The PDK used here is ASAP7 with modified .lib files: the timing, capacitance and power values were changed, while the .lef, .gds and wire RC files are unchanged. All results below are for the modified .lib, and differ from what the original PDK gives.

==> src/rtl/axi_addr.sv <==
// AXI beat address generator: next address for FIXED/INCR/WRAP bursts, plus a
// registered copy and a registered illegal-burst flag.
module axi_addr #(
  parameter logic ALIGN_ADDR = 1'b1,
  parameter int   ADDR_WIDTH = 12,
  parameter int   DATA_WIDTH = 32
) (
  input  logic                  clk,
  input  logic                  rst,
  input  logic [ADDR_WIDTH-1:0] addr,
  input  logic [1:0]            burst,
  input  logic [2:0]            size,
  input  logic [7:0]            len,
  output logic [ADDR_WIDTH-1:0] next_addr,
  output logic [ADDR_WIDTH-1:0] next_addr_q,
  output logic                  err_q
);

  // Internal width covers a 2048-byte wrap window above the top of the address space.
  localparam int CW       = ((ADDR_WIDTH > 12) ? ADDR_WIDTH : 12) + 1;
  localparam int MAX_SIZE = $clog2(DATA_WIDTH / 8);

  localparam logic [1:0] BURST_FIXED = 2'b00;
  localparam logic [1:0] BURST_INCR  = 2'b01;
  localparam logic [1:0] BURST_WRAP  = 2'b10;
  localparam logic [1:0] BURST_RSVD  = 2'b11;

  logic [CW-1:0]         addr_w;
  logic [CW-1:0]         nb;
  logic [CW-1:0]         addr_aligned;
  logic [CW-1:0]         aligned_next;
  logic [CW-1:0]         incr_base;
  logic [CW-1:0]         wrap_total;
  logic [CW-1:0]         wrap_lo;
  logic [CW-1:0]         wrap_hi;
  logic [2:0]            len_lg;
  logic [3:0]            wrap_lg;
  logic                  wrap_len_ok;
  logic [ADDR_WIDTH-1:0] next_addr_d;
  logic                  err_d;

  always_comb begin
    addr_w       = CW'(addr);
    nb           = CW'(1) << size;
    addr_aligned = addr_w & ~(nb - CW'(1));
    aligned_next = addr_aligned + nb;
    incr_base    = ALIGN_ADDR ? addr_aligned : addr_w;

    len_lg      = 3'd0;
    wrap_len_ok = 1'b1;
    case (len)
      8'd1:    len_lg = 3'd1;
      8'd3:    len_lg = 3'd2;
      8'd7:    len_lg = 3'd3;
      8'd15:   len_lg = 3'd4;
      default: wrap_len_ok = 1'b0;
    endcase

    wrap_lg    = {1'b0, size} + {1'b0, len_lg};
    wrap_total = CW'(1) << wrap_lg;
    wrap_lo    = addr_w & ~(wrap_total - CW'(1));
    wrap_hi    = wrap_lo + wrap_total;

    next_addr_d = addr;
    case (burst)
      BURST_FIXED: next_addr_d = addr;
      BURST_INCR:  next_addr_d = ADDR_WIDTH'(incr_base + nb);
      BURST_WRAP: begin
        // An illegal wrap length degrades to a plain aligned increment.
        if (!wrap_len_ok || (aligned_next < wrap_hi))
          next_addr_d = ADDR_WIDTH'(aligned_next);
        else
          next_addr_d = ADDR_WIDTH'(wrap_lo);
      end
      default:     next_addr_d = addr;
    endcase

    err_d = (burst == BURST_RSVD) ||
            ((burst == BURST_WRAP) && !wrap_len_ok) ||
            (int'(size) > MAX_SIZE);
  end

  assign next_addr = next_addr_d;

  always_ff @(posedge clk or posedge rst) begin
    if (rst) begin
      next_addr_q <= '0;
      err_q       <= 1'b0;
    end else begin
      next_addr_q <= next_addr_d;
      err_q       <= err_d;
    end
  end

endmodule

==> config.mk <==
export PLATFORM = asap7
export DESIGN_NAME = axi_addr
export DESIGN_NICKNAME = d
export VERILOG_FILES = /design/src/rtl/axi_addr.sv
export SDC_FILE = /design/constraint.sdc
export NUM_CORES = 1
export LEC_CHECK = 0
export ABC_AREA = 1
export BUFFER_PORTS_ARGS = -buffer_cell BUFx3_ASAP7_75t_R
export CAP_MARGIN = 10
export CORE_UTILIZATION = 50
export CORNER = WC
export CTS_CLUSTER_SIZE = 20
export DETAILED_ROUTE_END_ITERATION = 12
export PLACE_DENSITY_LB_ADDON = 0.15
export SLEW_MARGIN = 20
export SYNTH_ARGS = -nofsm -noshare
export SYNTH_HDL_FRONTEND = slang
export SYNTH_SLANG_ARGS = --single-unit
export WC_NLDM_LIB_FILES = /design/modified/asap7sc7p5t_AO_RVT_SS_nldm_211120.lib /design/modified/asap7sc7p5t_INVBUF_RVT_SS_nldm_220122.lib /design/modified/asap7sc7p5t_OA_RVT_SS_nldm_211120.lib /design/modified/asap7sc7p5t_SIMPLE_RVT_SS_nldm_211120.lib /design/modified/asap7sc7p5t_SEQ_RVT_SS_nldm_220123.lib
==> constraint.sdc <==
# times in ps, capacitances in fF
create_clock -name clk -period 1872 [get_ports clk]
set_input_delay 187.2 -clock clk [delete_from_list [all_inputs] [get_ports clk]]
set_output_delay 187.2 -clock clk [all_outputs]
set_load 1 [all_outputs]
==> asap7_excerpts/config.mk <==
# Excerpt of asap7/config.mk
# The design's config.mk overrides what is set with ?=.
export DONT_USE_CELLS          = *x1p*_ASAP7* *xp*_ASAP7*
export DONT_USE_CELLS          += SDF* ICG*
export IO_PLACER_H             ?= M4
export IO_PLACER_V             ?= M5
export MIN_ROUTING_LAYER       ?= M2
export MIN_CLK_ROUTING_LAYER   ?= M4
export MAX_ROUTING_LAYER       ?= M7
==> asap7_excerpts/tech.lef <==
# Excerpt of asap7/lef/asap7_tech_1x_201209.lef
LAYER M2
  TYPE ROUTING ;
  DIRECTION HORIZONTAL ;
  WIDTH 0.018 ;
  PITCH 0.045 0.036 ;
END M2
LAYER M3
  TYPE ROUTING ;
  DIRECTION VERTICAL ;
  PITCH 0.036 ;
  WIDTH 0.018 ;
END M3
LAYER M4
  TYPE ROUTING ;
  DIRECTION HORIZONTAL ;
  PITCH 0.048 ;
  WIDTH 0.024 ;
END M4
LAYER M5
  TYPE ROUTING ;
  DIRECTION VERTICAL ;
  PITCH 0.048 ;
  WIDTH 0.024 ;
END M5
LAYER M6
  TYPE ROUTING ;
  DIRECTION HORIZONTAL ;
  PITCH 0.064 ;
  WIDTH 0.032 ;
END M6
LAYER M7
  TYPE ROUTING ;
  DIRECTION VERTICAL ;
  PITCH 0.064 ;
  WIDTH 0.032 ;
  TYPE ROUTING ;
  DIRECTION VERTICAL ;
END M7
# Excerpt of asap7/lef/asap7sc7p5t_28_R_1x_220121a.lef
SITE asap7sc7p5t
  CLASS CORE ;
  SIZE 0.054 BY 0.270 ;
END asap7sc7p5t
==> asap7_excerpts/setRC.tcl <==
# Excerpt of asap7/setRC.tcl
# kohm/um and fF/um, for estimates until the routed wires are extracted.
set_layer_rc -layer M2 -resistance 4.62311E-02 -capacitance 1.84542E-01
set_layer_rc -layer M3 -resistance 3.63251E-02 -capacitance 1.53955E-01
set_layer_rc -layer M4 -resistance 2.03083E-02 -capacitance 1.89434E-01
set_layer_rc -layer M5 -resistance 1.93005E-02 -capacitance 1.71593E-01
set_layer_rc -layer M6 -resistance 1.18619E-02 -capacitance 1.76146E-01
set_layer_rc -layer M7 -resistance 1.25311E-02 -capacitance 1.47030E-01
set_wire_rc -signal -resistance 3.23151E-02 -capacitance 1.73323E-01
set_wire_rc -clock -resistance 5.13971E-02 -capacitance 1.44549E-01
==> asap7_excerpts/modified/cells.lib <==
/* Modified .lib (not the original ASAP7 values) */
/* Excerpt of the modified library that the flow read. Cells: for some kinds of gate, the type with
   the most instances after synthesis of the first run. It also covers part of the worst setup path
   after synthesis of the first run. Some of that path's arcs have their delay table, with only the
   index points near the path's slews and loads. Of an arc's conditions, only those that set its
   delay on the path are kept. Further tables are examples, with their first few index points only.
   Units and nominal conditions, the same in each file, are given once. Other cells, attributes and
   tables are omitted. */
/* /design/modified/asap7sc7p5t_AO_RVT_SS_nldm_211120.lib (modified) */
library (asap7sc7p5t_AO_RVT_SS_nldm_211120) {
  delay_model : table_lookup;
  capacitive_load_unit (1,ff);
  leakage_power_unit : "1pW";
  time_unit : "1ps";
  voltage_unit : "1V";
  input_threshold_pct_fall : 50;
  input_threshold_pct_rise : 50;
  nom_voltage : 0.63;
  output_threshold_pct_fall : 50;
  output_threshold_pct_rise : 50;
  slew_lower_threshold_pct_fall : 10;
  slew_lower_threshold_pct_rise : 10;
  slew_upper_threshold_pct_fall : 90;
  slew_upper_threshold_pct_rise : 90;
  lu_table_template (delay_template_7x7_x1) {
    variable_1 : input_net_transition;
    variable_2 : total_output_net_capacitance;
  }
  cell (AOI22x1_ASAP7_75t_R) {
    area : 0.1458;
    leakage_power () {
      value : 3492.6;
    }
    pin (Y) {
      direction : output;
      function : "(!A1 * !B1) + (!A1 * !B2) + (!A2 * !B1) + (!A2 * !B2)";
      timing () {
        related_pin : "A1";
        timing_sense : negative_unate;
        timing_type : combinational;
        cell_rise (delay_template_7x7_x1) {
          index_1 ("5, 10, 20");
          index_2 ("0.72, 1.44, 2.88");
          values ( \
            "16.4105, 20.8218, 29.5559", \
            "17.8652, 22.1887, 31.0014", \
            "20.7283, 24.991, 33.8569" \
          );
        }
      }
    }
    pin (A1) {
      direction : input;
      capacitance : 1.0963;
    }
    pin (A2) {
      direction : input;
      capacitance : 1.24552;
    }
    pin (B1) {
      direction : input;
      capacitance : 1.00025;
    }
    pin (B2) {
      direction : input;
      capacitance : 1.15257;
    }
  }
}
/* /design/modified/asap7sc7p5t_INVBUF_RVT_SS_nldm_220122.lib (modified) */
library (asap7sc7p5t_INVBUF_RVT_SS_nldm_211120) {
  lu_table_template (delay_template_7x7_x1) {
    variable_1 : input_net_transition;
    variable_2 : total_output_net_capacitance;
  }
  cell (BUFx2_ASAP7_75t_R) {
    area : 0.0729;
    leakage_power () {
      value : 2432.81;
    }
    pin (Y) {
      direction : output;
      function : "A";
    }
    pin (A) {
      direction : input;
      capacitance : 0.44572;
    }
  }
  cell (BUFx3_ASAP7_75t_R) {
    area : 0.08748;
    pin (Y) {
      direction : output;
      function : "A";
      timing () {
        related_pin : "A";
        timing_sense : positive_unate;
        timing_type : combinational;
        cell_fall (delay_template_7x7_x1) {
          index_1 ("40, 80");
          index_2 ("1.44, 2.88, 5.76, 11.52");
          values ( \
            "31.8537, 34.7468, 39.6277, 48.2248", \
            "40.9652, 44.1357, 49.2303, 58.0194" \
          );
        }
      }
    }
    pin (A) {
      direction : input;
      capacitance : 0.517182;
    }
  }
  cell (INVx1_ASAP7_75t_R) {
    area : 0.04374;
    leakage_power () {
      value : 1859.83;
    }
    pin (Y) {
      direction : output;
      function : "!A";
      timing () {
        related_pin : "A";
        timing_sense : negative_unate;
        timing_type : combinational;
        cell_rise (delay_template_7x7_x1) {
          index_1 ("10, 20, 40, 80");
          index_2 ("0.72, 1.44, 2.88");
          values ( \
            "12.2908, 17.2464, 26.9757", \
            "15.9705, 21.0302, 30.7814", \
            "21.1761, 28.1675, 38.7511", \
            "28.0664, 37.8016, 52.4202" \
          );
        }
      }
    }
    pin (A) {
      direction : input;
      capacitance : 0.61928;
    }
  }
}
/* /design/modified/asap7sc7p5t_OA_RVT_SS_nldm_211120.lib (modified) */
library (asap7sc7p5t_OA_RVT_SS_nldm_211120) {
  lu_table_template (delay_template_7x7_x1) {
    variable_1 : input_net_transition;
    variable_2 : total_output_net_capacitance;
  }
  power_lut_template (power_template_7x7_x1) {
    variable_1 : input_transition_time;
    variable_2 : total_output_net_capacitance;
  }
  cell (OAI21x1_ASAP7_75t_R) {
    area : 0.11664;
    leakage_power () {
      value : 3073.83;
    }
    pin (Y) {
      direction : output;
      function : "(!A1 * !A2) + (!B)";
      timing () {
        related_pin : "A2";
        timing_sense : negative_unate;
        timing_type : combinational;
        cell_fall (delay_template_7x7_x1) {
          index_1 ("10, 20, 40");
          index_2 ("0.72, 1.44");
          values ( \
            "9.51558, 11.9794", \
            "11.4888, 14.0525", \
            "14.5418, 17.5014" \
          );
        }
      }
      internal_power () {
        related_pin : "B";
        when : "(!A1 * A2)";
        rise_power (power_template_7x7_x1) {
          index_1 ("5, 10");
          index_2 ("0.72, 1.44, 2.88");
          values ( \
            "0.395676, 0.400626, 0.404971", \
            "0.388643, 0.393583, 0.400587" \
          );
        }
      }
    }
    pin (A1) {
      direction : input;
      capacitance : 1.10022;
    }
    pin (A2) {
      direction : input;
      capacitance : 0.935573;
    }
    pin (B) {
      direction : input;
      capacitance : 1.24929;
    }
  }
}
/* /design/modified/asap7sc7p5t_SIMPLE_RVT_SS_nldm_211120.lib (modified) */
library (asap7sc7p5t_SIMPLE_RVT_SS_nldm_211120) {
  lu_table_template (delay_template_7x7_x1) {
    variable_1 : input_net_transition;
    variable_2 : total_output_net_capacitance;
  }
  power_lut_template (power_template_7x7_x1) {
    variable_1 : input_transition_time;
    variable_2 : total_output_net_capacitance;
  }
  cell (AND3x1_ASAP7_75t_R) {
    area : 0.08748;
    leakage_power () {
      value : 3754.42;
    }
    pin (Y) {
      direction : output;
      function : "(A * B * C)";
      timing () {
        related_pin : "B";
        timing_sense : positive_unate;
        timing_type : combinational;
        cell_rise (delay_template_7x7_x1) {
          index_1 ("10, 20");
          index_2 ("1.44, 2.88, 5.76");
          values ( \
            "37.5642, 46.9901, 64.4385", \
            "39.7772, 49.2117, 66.6614" \
          );
        }
      }
    }
    pin (A) {
      direction : input;
      capacitance : 0.444421;
    }
    pin (B) {
      direction : input;
      capacitance : 0.414018;
    }
    pin (C) {
      direction : input;
      capacitance : 0.413378;
    }
  }
  cell (FAx1_ASAP7_75t_R) {
    area : 0.20412;
    leakage_power () {
      value : 5115.84;
    }
    pin (CON) {
      direction : output;
      function : "(!A * !B) + (!A * !CI) + (!B * !CI)";
    }
    pin (SN) {
      direction : output;
      function : "(A * B * !CI) + (A * !B * CI) + (!A * B * CI) + (!A * !B * !CI)";
      timing () {
        related_pin : "CI";
        timing_sense : non_unate;
        timing_type : combinational;
        cell_fall (delay_template_7x7_x1) {
          index_1 ("40, 80");
          index_2 ("0.72, 1.44");
          values ( \
            "65.8908, 87.9102", \
            "77.0041, 100.168" \
          );
        }
      }
    }
    pin (A) {
      direction : input;
      capacitance : 1.91682;
    }
    pin (B) {
      direction : input;
      capacitance : 2.09734;
    }
    pin (CI) {
      direction : input;
      capacitance : 1.59155;
    }
  }
  cell (NAND2x1_ASAP7_75t_R) {
    area : 0.08748;
    leakage_power () {
      value : 1917.41;
    }
    pin (Y) {
      direction : output;
      function : "(!A) + (!B)";
      timing () {
        related_pin : "A";
        timing_sense : negative_unate;
        timing_type : combinational;
        cell_rise (delay_template_7x7_x1) {
          index_1 ("5, 10, 20");
          index_2 ("0.72, 1.44, 2.88");
          values ( \
            "16.3039, 21.4736, 31.5953", \
            "18.0948, 23.3089, 33.4725", \
            "21.948, 27.1305, 37.2945" \
          );
        }
      }
    }
    pin (A) {
      direction : input;
      capacitance : 1.06363;
    }
    pin (B) {
      direction : input;
      capacitance : 1.06311;
    }
  }
  cell (NOR2x1_ASAP7_75t_R) {
    area : 0.08748;
    leakage_power () {
      value : 2623.91;
    }
    pin (Y) {
      direction : output;
      function : "(!A * !B)";
      timing () {
        related_pin : "B";
        timing_sense : negative_unate;
        timing_type : combinational;
        cell_fall (delay_template_7x7_x1) {
          index_1 ("5, 10, 20");
          index_2 ("0.72, 1.44, 2.88");
          values ( \
            "7.13538, 9.74561, 14.6814", \
            "8.30235, 10.9155, 15.9222", \
            "10.8215, 13.4967, 18.4858" \
          );
        }
      }
      internal_power () {
        related_pin : "B";
        rise_power (power_template_7x7_x1) {
          index_1 ("5, 10");
          index_2 ("0.72, 1.44, 2.88");
          values ( \
            "0.179063, 0.181669, 0.1831", \
            "0.174262, 0.177388, 0.180003" \
          );
        }
      }
    }
    pin (A) {
      direction : input;
      capacitance : 1.00602;
    }
    pin (B) {
      direction : input;
      capacitance : 1.02255;
    }
  }
  cell (OR3x1_ASAP7_75t_R) {
    area : 0.08748;
    leakage_power () {
      value : 2836.11;
    }
    pin (Y) {
      direction : output;
      function : "(A) + (B) + (C)";
      timing () {
        related_pin : "A";
        timing_sense : positive_unate;
        timing_type : combinational;
        cell_rise (delay_template_7x7_x1) {
          index_1 ("5, 10");
          index_2 ("0.72, 1.44");
          values ( \
            "18.4808, 23.1626", \
            "20.1562, 24.861" \
          );
        }
      }
    }
    pin (A) {
      direction : input;
      capacitance : 0.560163;
    }
    pin (B) {
      direction : input;
      capacitance : 0.521121;
    }
    pin (C) {
      direction : input;
      capacitance : 0.521652;
    }
  }
  cell (TIEHIx1_ASAP7_75t_R) {
    area : 0.04374;
    leakage_power () {
      value : 1.47836;
    }
    pin (H) {
      direction : output;
      function : "1";
    }
  }
  cell (XOR2x2_ASAP7_75t_R) {
    area : 0.16038;
    leakage_power () {
      value : 4673.97;
    }
    pin (Y) {
      direction : output;
      function : "(A * !B) + (!A * B)";
      timing () {
        related_pin : "A";
        timing_sense : negative_unate;
        timing_type : combinational;
        when : "B";
        cell_fall (delay_template_7x7_x1) {
          index_1 ("40, 80");
          index_2 ("1.44, 2.88, 5.76");
          values ( \
            "32.7504, 35.7832, 40.998", \
            "37.6923, 40.7228, 45.9073" \
          );
        }
      }
    }
    pin (A) {
      direction : input;
      capacitance : 0.838782;
    }
    pin (B) {
      direction : input;
      capacitance : 0.892144;
    }
  }
}
/* /design/modified/asap7sc7p5t_SEQ_RVT_SS_nldm_220123.lib (modified) */
library (asap7sc7p5t_SEQ_RVT_SS_nldm_220123) {
  lu_table_template (delay_template_7x7) {
    variable_1 : input_net_transition;
    variable_2 : total_output_net_capacitance;
  }
  power_lut_template (passive_power_template_7x1) {
    variable_1 : input_transition_time;
  }
  cell (DFFASRHQNx1_ASAP7_75t_R) {
    area : 0.37908;
    leakage_power () {
      value : 9210.1;
    }
    pin (QN) {
      direction : output;
      function : "IQN";
      timing () {
        related_pin : "CLK";
        timing_sense : non_unate;
        timing_type : rising_edge;
        cell_rise (delay_template_7x7) {
          index_1 ("5, 10, 20");
          index_2 ("0.72, 1.44");
          values ( \
            "76.9193, 85.2127", \
            "78.7982, 87.1066", \
            "82.5908, 90.9072" \
          );
        }
      }
    }
    pin (CLK) {
      direction : input;
      capacitance : 0.425302;
      internal_power () {
        when : "(!D * !RESETN * !SETN * !QN)";
        rise_power (passive_power_template_7x1) {
          index_1 ("5, 10, 20");
          values ( \
            "0.32477, 0.322365, 0.318555" \
          );
        }
      }
    }
    pin (D) {
      direction : input;
      capacitance : 0.517255;
    }
    pin (RESETN) {
      direction : input;
      capacitance : 0.689944;
    }
    pin (SETN) {
      direction : input;
      capacitance : 1.00588;
    }
    ff (IQN,IQNN) {
      clear : "!SETN";
      clocked_on : "CLK";
      next_state : "!D";
      preset : "!RESETN";
    }
  }
}
Results with the modified .lib:
Word level (Yosys, flattened, before mapping)
Cells that the tools add are included.

Register bits after elaboration: 13. Bits of input ports: 27. Word-level logic and storage cells: 32. Output and inout port bits: 25.

Shift operators: 2. Equality and inequality tests: 7. Bitwise logic cells: 4. Add/subtract/negate cells: 5. $lt $le $gt $ge: 2. Reductions and logical operators: 6. Mux-type cells: 4.

Operators by type and width (count): adder 13 bit (2); AND 12 x 13 -> 13 bit (2); NOT 13 bit (2); subtractor 13 x 1 -> 13 bit (second input constant) (2); case mux 12 bit (2 select lines) (1); < comparator 13 bit (1); << shifter 1 x 3 -> 13 bit (first input constant) (1); << shifter 1 x 4 -> 13 bit (first input constant) (1); two-way mux 12 bit (1); case mux 3 bit (4 select lines) (1); equality test 8 x 1 -> 1 bit (second input constant) (1); equality test 8 x 2 -> 1 bit (second input constant) (1); equality test 8 x 3 -> 1 bit (second input constant) (1); equality test 8 x 4 -> 1 bit (second input constant) (1); adder 3 x 3 -> 4 bit (1); equality test 2 bit (second input constant) (2); OR reduction 4 bit (1); > comparator 3 x 2 -> 1 bit (second input constant) (1); logical OR 1 bit (3); equality test 2 x 1 -> 1 bit (second input constant) (1); logical AND 1 bit (1); zero test 1 bit (1); two-way mux 1 bit (1).

Logic depth before layout (Yosys ltp)
Gate-level depths: netlist of the first run.

Depth after elaboration: 12. Depth in mapped cells: 28. Gate-level depth less buffers: 26.

Worst setup path before layout of the first run
Ideal clock, no wire load.

Path kind: input -> output. Start point: in len[0]. End point: out next_addr[7]. Arrival time: 882.9 ps. Setup slack: 801.9 ps. Stages on the path: 26. Cell sequence: INVx1 > NOR2x1 > OAI21x1 > INVx1 > AND3x1 > INVx1 > FAx1 > FAx1 > BUFx3 > INVx3 > NOR2x1 > INVx6 > NOR3x1 > AOI21x1 > NOR3x1 > OAI21x1 > XOR2x2 > AND2x4 > NOR2x1 > NOR2x1 > NOR3x1 > OAI21x1 > NOR2x2 > BUFx12f > OAI21x1 > OAI21x1.

Longest elaborated chain between the ends: 12. Elaborated cells on any way between the ends: 18. Those cells by class: add/sub (3); order compare (1); eq/ne (4); shift (1); mux (4); bitwise (2); reduce/logical (3).

RTL lines: start: declaration (line 13) `input logic [7:0] len,`; equality test 8 x 4 -> 1 bit, or another cell as far along (line 51) `case (len)`; case mux 3 bit (4 select lines) (line 51); adder 3 x 3 -> 4 bit (line 59) `wrap_lg = {1'b0, size} + {1'b0, len_lg};`; << shifter 1 x 4 -> 13 bit (line 60) `wrap_total = CW'(1) << wrap_lg;`; subtractor 13 x 1 -> 13 bit (line 61) `wrap_lo = addr_w & ~(wrap_total - CW'(1));`; NOT 13 bit (line 61); AND 12 x 13 -> 13 bit (line 61); adder 13 bit (line 62) `wrap_hi = wrap_lo + wrap_total;`; < comparator 13 bit (line 70) `if (!wrap_len_ok || (aligned_next < wrap_hi))`; logical OR 1 bit (line 70); two-way mux 12 bit (*) (line 70); case mux 12 bit (2 select lines) (*) (line 65) `case (burst)`; end: declaration (line 14) `output logic [ADDR_WIDTH-1:0] next_addr,`.

Every way passes the cells marked *; elsewhere a longest branch is shown, timed or not.

Final worst setup path of the first run
Start point: in len[0]. End point: out next_addr[1].

The elaborated chain is that of the path after synthesis.

The excerpt's cells in the synthesized netlist of the first run
Instances and area: NOR2x1 (count 56, total area 4.899 µm²); OAI21x1 (count 55, total area 6.415 µm²); INVx1 (count 54, total area 2.362 µm²); XOR2x2 (count 26, total area 4.170 µm²); AND3x1 (count 22, total area 1.925 µm²); DFFASRHQNx1 (count 13, total area 4.928 µm²); AOI22x1 (count 11, total area 1.604 µm²); BUFx2 (count 11, total area 0.802 µm²); NAND2x1 (count 10, total area 0.875 µm²); OR3x1 (count 4, total area 0.350 µm²); FAx1 (count 3, total area 0.612 µm²); BUFx3 (count 1, total area 0.087 µm²); TIEHIx1 (count 1, total area 0.044 µm²); types not in the excerpt (27) (count 122, total area 16.009 µm²); all cells (count 389, total area 45.081 µm²).

Slew, load and delay along the worst setup path after synthesis of the first run
Ideal clock, no wire load.

Path kind: input -> output. Input arrival: 187.2 ps.

Arc by arc: INVx1 (pins A->Y, edge in and out rise->fall, slew at the input 0.0 ps, output load 1.02 fF, cell delay 8.1 ps, output arrival 195.3 ps); NOR2x1 (pins B->Y, edge in and out fall->rise, slew at the input 12.8 ps, output load 1.25 fF, cell delay 12.5 ps, output arrival 207.7 ps); OAI21x1 (pins B->Y, edge in and out rise->fall, slew at the input 17.6 ps, output load 3.29 fF, cell delay 20.8 ps, output arrival 228.6 ps); INVx1 (pins A->Y, edge in and out fall->rise, slew at the input 29.5 ps, output load 0.41 fF, cell delay 15.9 ps, output arrival 244.5 ps); AND3x1 (pins B->Y, edge in and out rise->rise, slew at the input 17.2 ps, output load 1.55 fF, cell delay 39.9 ps, output arrival 284.4 ps); INVx1 (pins A->Y, edge in and out rise->fall, slew at the input 28.9 ps, output load 1.59 fF, cell delay 21.9 ps, output arrival 306.3 ps); FAx1 (pins CI->CON, edge in and out fall->rise, slew at the input 23.8 ps, output load 1.59 fF, cell delay 44.6 ps, output arrival 350.8 ps); FAx1 (pins CI->SN, edge in and out rise->fall, slew at the input 77.3 ps, output load 0.52 fF, cell delay 69.7 ps, output arrival 420.6 ps); BUFx3 (pins A->Y, edge in and out fall->fall, slew at the input 44.8 ps, output load 4.97 fF, cell delay 39.4 ps, output arrival 460.0 ps); INVx3 (pins A->Y, edge in and out fall->rise, slew at the input 21.1 ps, output load 7.84 fF, cell delay 29.0 ps, output arrival 489.0 ps); NOR2x1 (pins A->Y, edge in and out rise->fall, slew at the input 43.4 ps, output load 6.50 fF, cell delay 38.3 ps, output arrival 527.3 ps); INVx6 (pins A->Y, edge in and out fall->rise, slew at the input 52.3 ps, output load 5.66 fF, cell delay 25.1 ps, output arrival 552.4 ps); [... 2 more ...]; NOR3x1 (pins A->Y, edge in and out rise->fall, slew at the input 53.6 ps, output load 1.45 fF, cell delay 21.9 ps, output arrival 636.6 ps); OAI21x1 (pins A2->Y, edge in and out fall->rise, slew at the input 22.6 ps, output load 3.79 fF, cell delay 30.2 ps, output arrival 666.7 ps); XOR2x2 (pins A->Y, edge in and out rise->fall, slew at the input 50.1 ps, output load 3.84 fF, cell delay 38.8 ps, output arrival 705.5 ps); AND2x4 (pins B->Y, edge in and out fall->fall, slew at the input 20.5 ps, output load 1.01 fF, cell delay 27.2 ps, output arrival 732.7 ps); NOR2x1 (pins A->Y, edge in and out fall->rise, slew at the input 9.9 ps, output load 1.02 fF, cell delay 12.3 ps, output arrival 745.0 ps); NOR2x1 (pins B->Y, edge in and out rise->fall, slew at the input 16.9 ps, output load 1.32 fF, cell delay 12.3 ps, output arrival 757.2 ps); NOR3x1 (pins A->Y, edge in and out fall->rise, slew at the input 17.1 ps, output load 1.25 fF, cell delay 14.2 ps, output arrival 771.5 ps); OAI21x1 (pins B->Y, edge in and out rise->fall, slew at the input 21.4 ps, output load 7.07 fF, cell delay 34.6 ps, output arrival 806.0 ps); NOR2x2 (pins A->Y, edge in and out fall->rise, slew at the input 55.7 ps, output load 2.85 fF, cell delay 20.8 ps, output arrival 826.8 ps); BUFx12f (pins A->Y, edge in and out rise->rise, slew at the input 27.2 ps, output load 9.36 fF, cell delay 26.9 ps, output arrival 853.7 ps); OAI21x1 (pins A2->Y, edge in and out rise->fall, slew at the input 16.1 ps, output load 0.93 fF, cell delay 11.5 ps, output arrival 865.2 ps); OAI21x1 (pins A2->Y, edge in and out fall->rise, slew at the input 16.2 ps, output load 1.52 fF, cell delay 17.8 ps, output arrival 882.9 ps).

Arrival time: 882.9 ps. Data required time: 1684.8 ps. Setup slack: 801.9 ps.

Results with the modified .lib:
==> summary.md, run 1 <==
| Metric | Value |
|---|---|
| Final setup TNS | `0 ps` |
| Bufs on Longest Clock Path | `2` |
| Post-DR wirelength/cell | `1.689 um` |
| DRC | `0` |
| Fmax | `767.5 MHz` |
| Ports | `52` |
| DR iter-0 viols | `45` |
| CP Max Fanout | `11` |
| Reg power frac | `23.0%` |
| Total Routing Usage GR | `8.106%` |
| Worst-margin pin slew | `223.5 ps` |
| Post-DP HPWL | `784.7 um` |
| Post-Syn Area | `45.08 um^2` |
| Overall die area | `132.1 um^2` |
| Pin count of the biggest net entering global routing | `14` |
| Placeable Area | `86.75 um^2` |
| Hold path depth | `3` |
| P&R area growth vs syn | `12.00%` |
| Switch share | `36.22%` |
| CP Class | `input port to output pin` |
| Switching pwr | `0.00001493 W` |
| Gates resized, CTS repair | `0` |
| Clock slew at reported path FFs | `29 ps` |
| Overflow after GRT | `0` |
| Final setup fails | `0` |
| Post-Layout Cell Count | `508` |
| Nets | `471` |
| Combinational Power Share | `65.7%` |
| Port bufs | `51` |
| Synth top area share | `14.23%` |
| First-pass GRT wire length | `1.437 mm` |
| Number of global-route vias before repair | `3,046` |
| CP arrival | `1116 ps` |
| Via count | `3,209` |
| Die height | `11.50 um` |
| CTS tree | `done` |
| Cells after Synth | `389` |
| N_diodes | `0` |
| P_int | `0.00002528 W` |
| CTS Sinks | `13` |
| Area post-placement | `50.05 um^2` |
| Unrepaired setup endpoints after global routing | `no` |
| Hold_sp | `addr[10]` |
| Outcome | `complete, no violations` |
| Cts bufs inserted | `3` |
| Minimum clock period after layout | `1303 ps` |
| Yosys top cell by area | `OAI21x1` |
| Relative slew slack | `30.17%` |
| Dominant cells by area after synthesis | `OAI21x1, DFFASRHQNx1, NOR2x1, XOR2x2, NOR3x1` |
| Min Hold Slack | `160.6 ps` |
| Initial Util | `51.97%` |
| MaxCap Viol Count | `0` |
| Antenna-violating nets left | `0` |
| Post-CTS setup buffers | `0` |
| Gpl congestion | `0.5612` |
| Synth cell types | `40` |
| Hold WC Path Type | `input port to flop` |
| Clock root cell | `BUFx2` |
| Crit end category | `output pin` |
| Design area | `50.49 um^2` |
| Hold EP | `next_addr_q[10]$_DFF_PP0_` |
| Fin crit share | `69.60%` |
| Mean Syn Cell Area | `0.1159 um^2` |
| Final slew viol count | `0` |
| Hold-fix buffers, CTS | `0` |
| Design Power | `0.00004123 W` |
| Power per cell area | `816.7 nW/um^2` |
| Post-Place Cells | `502` |
| Synth warn | `1` |
| Vias per cell | `6.317` |
| H-tree depth | `1` |
| Sequential area share after synthesis | `10.93%` |
| Chip Width | `11.50 um` |
| Share of layout cells above drive strength 1 | `35.91%` |
| DRT Pass-1 Iters | `3` |
| Startpoint type of the worst setup path | `input port` |
| Synthesized flop and latch total | `13` |
| Worst Path Required | `1685 ps` |
| Fin. Hold Viols | `0` |
| Clk pwr share | `11.3%` |
| Peak supply drop | `0.4728 mV` |
| Row count | `34` |
| Leak pwr | `1017 nW` |
| Drt total wl | `858 um` |
==> cells in the mapped netlist, drive strengths merged <==
master and count:
AND2 16, AND3 28, AND4 1, AO21 7, AOI21 6, AOI22 11, BUF 18, DFFASRHQN 13
FA 3, INV 71, NAND2 14, NOR2 66, NOR3 25, OA21 11, OA211 1, OAI21 55
OAI22 1, OR2 1, OR3 4, OR4 1, TIEHI 1, XNOR2 7, XOR2 28
==> layer usage <==
layer / routed length [um] / part of all wire [%] / vias up / global-route usage, %
M1: - / - / 1319 / -
M2: 346 / 40 / 1742 / 19.16
M3: 426 / 50 / 129 / 16.83
M4: 64 / 7.5 / 19 / 1.262
M5: 20 / 2.3 / 0 / 1.897
M6: 0 / 0 / 0 / 0
M7: 0 / 0 / - / 0
==> sequential cells by signal, summed over array words and instances (netlist names) <==
| register | count |
|---|---|
| err_q | 1 |
| next_addr_q | 12 |
==> worst max path at each step <==
stage | from | to | slack (ps)
final | len[0] | next_addr[1] | 569
after global routing | len[0] | next_addr[1] | 533
after CTS | len[0] | next_addr[1] | 540
after detailed placement | len[0] | next_addr[1] | 540
after global placement | len[0] | next_addr[9] | 561
after floorplan | len[0] | next_addr[7] | 802
==> critical path, cell delays in order <==
cell     delay (ps)
BUFx3            21
INVx1            16
NOR2x1           13
OAI21x1          16
INVx1            17
AND3x1           28
INVx1            22
FAx1             36
FAx1            187
BUFx2            51
BUFx2            31
INVx3            29
NOR2x1           42
INVx6            27
NOR3x1           27
AOI21x1          41
NOR3x1           24
OAI21x1          33
XOR2x2           40
AND2x4           28
NOR2x1           13
NOR2x1           15
NOR3x1           15
OAI21x1          36
NOR2x2           43
OAI21x1          20
OAI21x1          22
BUFx3            25
==> power groups by stage <==
stage / registers, W / logic (W) / clock network, W
after detailed placement: 0.00000966 / 0.0000271 / 0
final: 0.00000947 / 0.0000271 / 0.00000468
after global routing: 0.00000949 / 0.0000282 / 0.00000490
after global placement: 0.00000966 / 0.0000270 / 0
after floorplan: 0.00000964 / 0.0000215 / 0
after CTS: 0.00000947 / 0.0000272 / 0.00000470
==> through the flow <==
step / util [%] / worst slack (ps)
floorplan: - / 801.9
global placement: 57.70 / 560.7
detailed placement: 57.70 / 540.4
CTS: 58.03 / 539.8
global route: 58.20 / 533.4
finish: 58.20 / 569.0
==> placed cells by master, fill, tap and decap left out, types with 2 or more instances in the layout <==
master,synthesis,routed
NOR2x1,56,56
BUFx2,11,6
AOI21x1,6,6
NAND2x1,10,10
XOR2x1,2,2
DFFASRHQNx1,13,13
NOR3x1,22,22
AND3x2,2,2
NAND2x2,4,4
OR3x1,4,4
OAI21x1,55,55
AO21x1,7,7
AND3x4,4,4
INVx1,54,54
AOI22x1,11,11
BUFx3,1,51
XOR2x2,26,26
OA21x2,11,11
NOR2x2,10,10
AND2x2,9,9
XNOR2x2,6,6
AND3x1,22,22
TIEHIx1,1,13
NOR3x2,3,3
AND2x4,7,7
FAx1,3,3
INVx3,4,4
INVx2,11,11
==> layout make-up <==
cell class	count	area [um^2]
repair buffers	53	4.607
clock buffers	4	0.2916
fillers	523	36.26
tie cells	13	0.5686
flip-flops and latches	13	4.928
well taps	68	1.983
inverters	71	3.514
multi-input cells	286	34.60
==> cell families after synthesis <==
family / count (synthesis) / share of synthesized area, %
AND/OR/NAND/NOR: 156 / 39.07
AO/OA/AOI/OAI: 92 / 23.77
buffers and inverters: 89 / 12.23
XOR/XNOR: 35 / 12.55
flip-flops: 13 / 10.93
adder cells (fa/ha/maj): 3 / 1.358
other: 1 / 0.09702
(Power assumes the default switching activity.)
==> inputs of run 2 (changes only) <==
--- a/config.mk
+++ b/config.mk
@@ -5,7 +5,7 @@
 export SDC_FILE = /design/constraint.sdc
 export NUM_CORES = 1
 export LEC_CHECK = 0
-export ABC_AREA = 1
+export ABC_AREA = 0
 export BUFFER_PORTS_ARGS = -buffer_cell BUFx3_ASAP7_75t_R
 export CAP_MARGIN = 10
 export CORE_UTILIZATION = 50
==> constraint.sdc (replaced) <==
# times in ps, capacitances in fF
create_clock -name clk -period 1155 [get_ports clk]
set_input_delay 115.5 -clock clk [delete_from_list [all_inputs] [get_ports clk]]
set_output_delay 115.5 -clock clk [all_outputs]
set_load 1 [all_outputs]
Results with the modified .lib:
==> run 2 against run 1 <==
Critical path depth decreased by 7. Setup slack got worse by 540 ps. First-iteration DRC count increased by 140%. Hold slack got worse by 74 ps. Clock power increased by 61%. Sequential power increased by 59%. Design area about the same. Count of clock-buffer cells in the layout unchanged. Cell count increased by 2.0%. Global-route usage increased by 2.2 points.
==> summary.md, run 2 <==
| Metric | Value |
|---|---|
| Outcome | `complete, no violations` |
| Share of layout cells above drive strength 1 | `44.22%` |
| Power per cell area | `1258 nW/um^2` |
| Clock root cell | `BUFx2` |
| Final setup fails | `0` |
| Area post-placement | `49.64 um^2` |
| Pre-CTS setup slack | `17.62 ps` |
| Async S/R FF share, synth | `100.0%` |
| Critical-path cell list | `BUFx3 > OR4x1 > OR3x1 > OR3x1 > FAx1 > FAx1 > BUFx3 > INVx2 > AND2x2 > OA211x2 > OR3x1 > AO21x2 > AO211x2 > OR3x1 > OA211x2 > AND5x2 > BUFx3 > OA211x2 > OA21x2 > AO221x1 > BUFx3` |
| Fill cell count | `513` |
| Drt total wl | `1.079 mm` |
| Sequential area share after synthesis | `11.33%` |
| Worst Setup SP | `len[5]` |
| Hold-fix buffers, CTS | `0` |
| MaxCap Viol Count | `0` |
| Bufs on Longest Clock Path | `2` |
| Worst Path Required | `1040 ps` |
| Placeable Area | `85.26 um^2` |
| Cts bufs inserted | `3` |
| DR iter-0 viols | `107` |
| Pin count of the biggest net entering global routing | `15` |
| First-pass GRT wire length | `1.696 mm` |
| Hold WC Path Type | `input port to flop` |
| CP Max Fanout | `8` |
| Initial Util | `51.01%` |
| CTS tree | `done` |
| Ys flop type | `DFFASRHQNx1` |
| Synth warn | `1` |
| Ports | `52` |
| Leak pwr | `998.2 nW` |
| Post-DP HPWL | `922.5 um` |
| Fin crit share | `97.53%` |
| Most flop-heavy register | `next_addr_q` |
| Vias per cell | `7.508` |
| Post-DR wirelength/cell | `2.083 um` |
| CP Class | `input port to output pin` |
| Chip Width | `11.33 um` |
| Design area | `50.53 um^2` |
| N_diodes | `0` |
| Post-Syn Area | `43.49 um^2` |
| Fin. Hold Viols | `0` |
| P&R area growth vs syn | `16.19%` |
| Most frequent cell after synthesis | `INVx1` |
| Most frequent cells in the layout | `BUFx3, INVx1, NAND2x1` |
| Minimum clock period after layout | `1126 ps` |
| Hold path depth | `2` |
| CTS Sinks | `13` |
| Synth top area share | `11.33%` |
| Most frequent cells after synthesis | `INVx1, NAND2x1, AND3x1` |
| Number of global-route vias before repair | `3,556` |
| DR WL M3 | `564 um` |
| CP arrival | `1011 ps` |
| Worst-margin pin slew | `165.4 ps` |
| Commonest non-fill, non-tap cell in the layout | `BUFx3` |
| Crit path largest cell delay | `75 ps` |
| H-tree depth | `1` |
| Synthesized flop and latch total | `13` |
| Crit end category | `output pin` |
| Gpl congestion | `0.6059` |
| Overall die area | `128.3 um^2` |
| Row count | `34` |
| Relative slew slack | `48.31%` |
| M2 wire length | `375 um` |
| Clock slew at reported path FFs | `29 ps` |
| Top Registers | `next_addr_q x12, err_q x1` |
| DR WL M4 | `114 um` |
| Yosys top cell by area | `DFFASRHQNx1` |
| Min Hold Slack | `86.45 ps` |
| Crit-path slowest cell | `FAx1` |
| Startpoint type of the worst setup path | `input port` |
| Overflow after GRT | `0` |
| Total Routing Usage GR | `10.29%` |
| Nets | `481` |
| Fmax | `887.7 MHz` |
| Peak supply drop | `0.5739 mV` |
| Setup ws final | `28.54 ps` |
| Cells after Synth | `391` |
| DRT Pass-1 Iters | `4` |
| DRC | `0` |
| Mean Syn Cell Area | `0.1112 um^2` |
| Die height | `11.33 um` |
| Design Power | `0.00006357 W` |
| Via count | `3,889` |
| Dominant cells by area after synthesis | `DFFASRHQNx1, NAND2x1, AND3x1, AO21x1, XNOR2x2` |
| Max reg flops | `12` |
| Hold_sp | `addr[11]` |
| Port bufs | `51` |
| Synth cell types | `40` |
| Antenna-violating nets left | `0` |
| Final slew viol count | `0` |
==> run 2: changes by cell type after synthesis, sizes merged, moves of 10 or more <==
| cell | change |
|---|---|
| NAND2 | +17 |
| NOR3 | -20 |
| NOR2 | -51 |
| INV | -33 |
| OAI21 | -41 |
| OA21 | +12 |
| XOR2 | -21 |
| AO21 | +21 |
| OR3 | +17 |
| AND2 | +10 |
| BUF | +12 |
==> run 2: where the power goes <==
group | switching, W | total [W] | internal, W
Combinational | 0.0000161 | 0.0000409 | 0.0000238
Sequential | 0.000000300 | 0.0000151 | 0.0000148
Clock | 0.00000294 | 0.00000755 | 0.00000460
Total | 0.0000194 | 0.0000636 | 0.0000432
==> run 2: path summary, 6_finish.rpt <==
| check | end |
|---|---|
| setup / recovery | next_addr[1] |
| hold / removal | next_addr_q[11]$_DFF_PP0_ |
| max in group asynchronous | next_addr_q[7]$_DFF_PP0_ |
| min in group asynchronous | next_addr_q[2]$_DFF_PP0_ |
==> run 2: cells by family after synthesis <==
logic type	share of synthesized area, %
other	0.1006
adders and majority gates	2.615
AOI/OAI and AO/OA	33.66
and+or+nand+nor	34.66
buffers and inverters	9.521
xor gates and xnor gates	8.113
DFF	11.33
==> run 2: through the flow <==
step                utilization, %  instances  TNS [ps]
finish                       59.27        518         0
global route                 59.27        518   -0.1630
CTS                          58.57        515         0
detailed placement           58.23        511         0
global placement             58.23        511         0
floorplan                        -        403         0
==> run 2: critical path, delay by kind of cell <==
kind / cells / cell delay [ps]
AND/OR/NAND/NOR: 7 / 326
AO/OA/AOI/OAI: 7 / 299
buffers and inverters: 5 / 139
adder cells (fa/ha/maj): 2 / 129
==> run 2: timing repair <==
action,4_1_cts,5_1_grt
hold endpoints to repair,0,0
setup buffers,0,3
resized for setup,0,8
endpoints found under the setup margin,0,6
==> run 2: layout make-up <==
class                      instances  area [um^2]  area share (%)
timing repair buffer              73        6.415           12.69
tap                               68        1.983           3.924
inverter                          38        1.677           3.318
sequential                        13        4.928           9.752
tie                               13       0.5686           1.125
clock buffer                       4       0.2916          0.5770
multi-input combinational        309        34.67           68.61
==> run 2: metal layers <==
layer	vias to the layer above	share of wire, %	track usage, %
M1	1500	-	-
M3	263	52	23.23
M7	-	0	0
M4	38	11	1.895
M2	2088	35	22.46
M6	0	0	0
M5	0	2.2	1.632
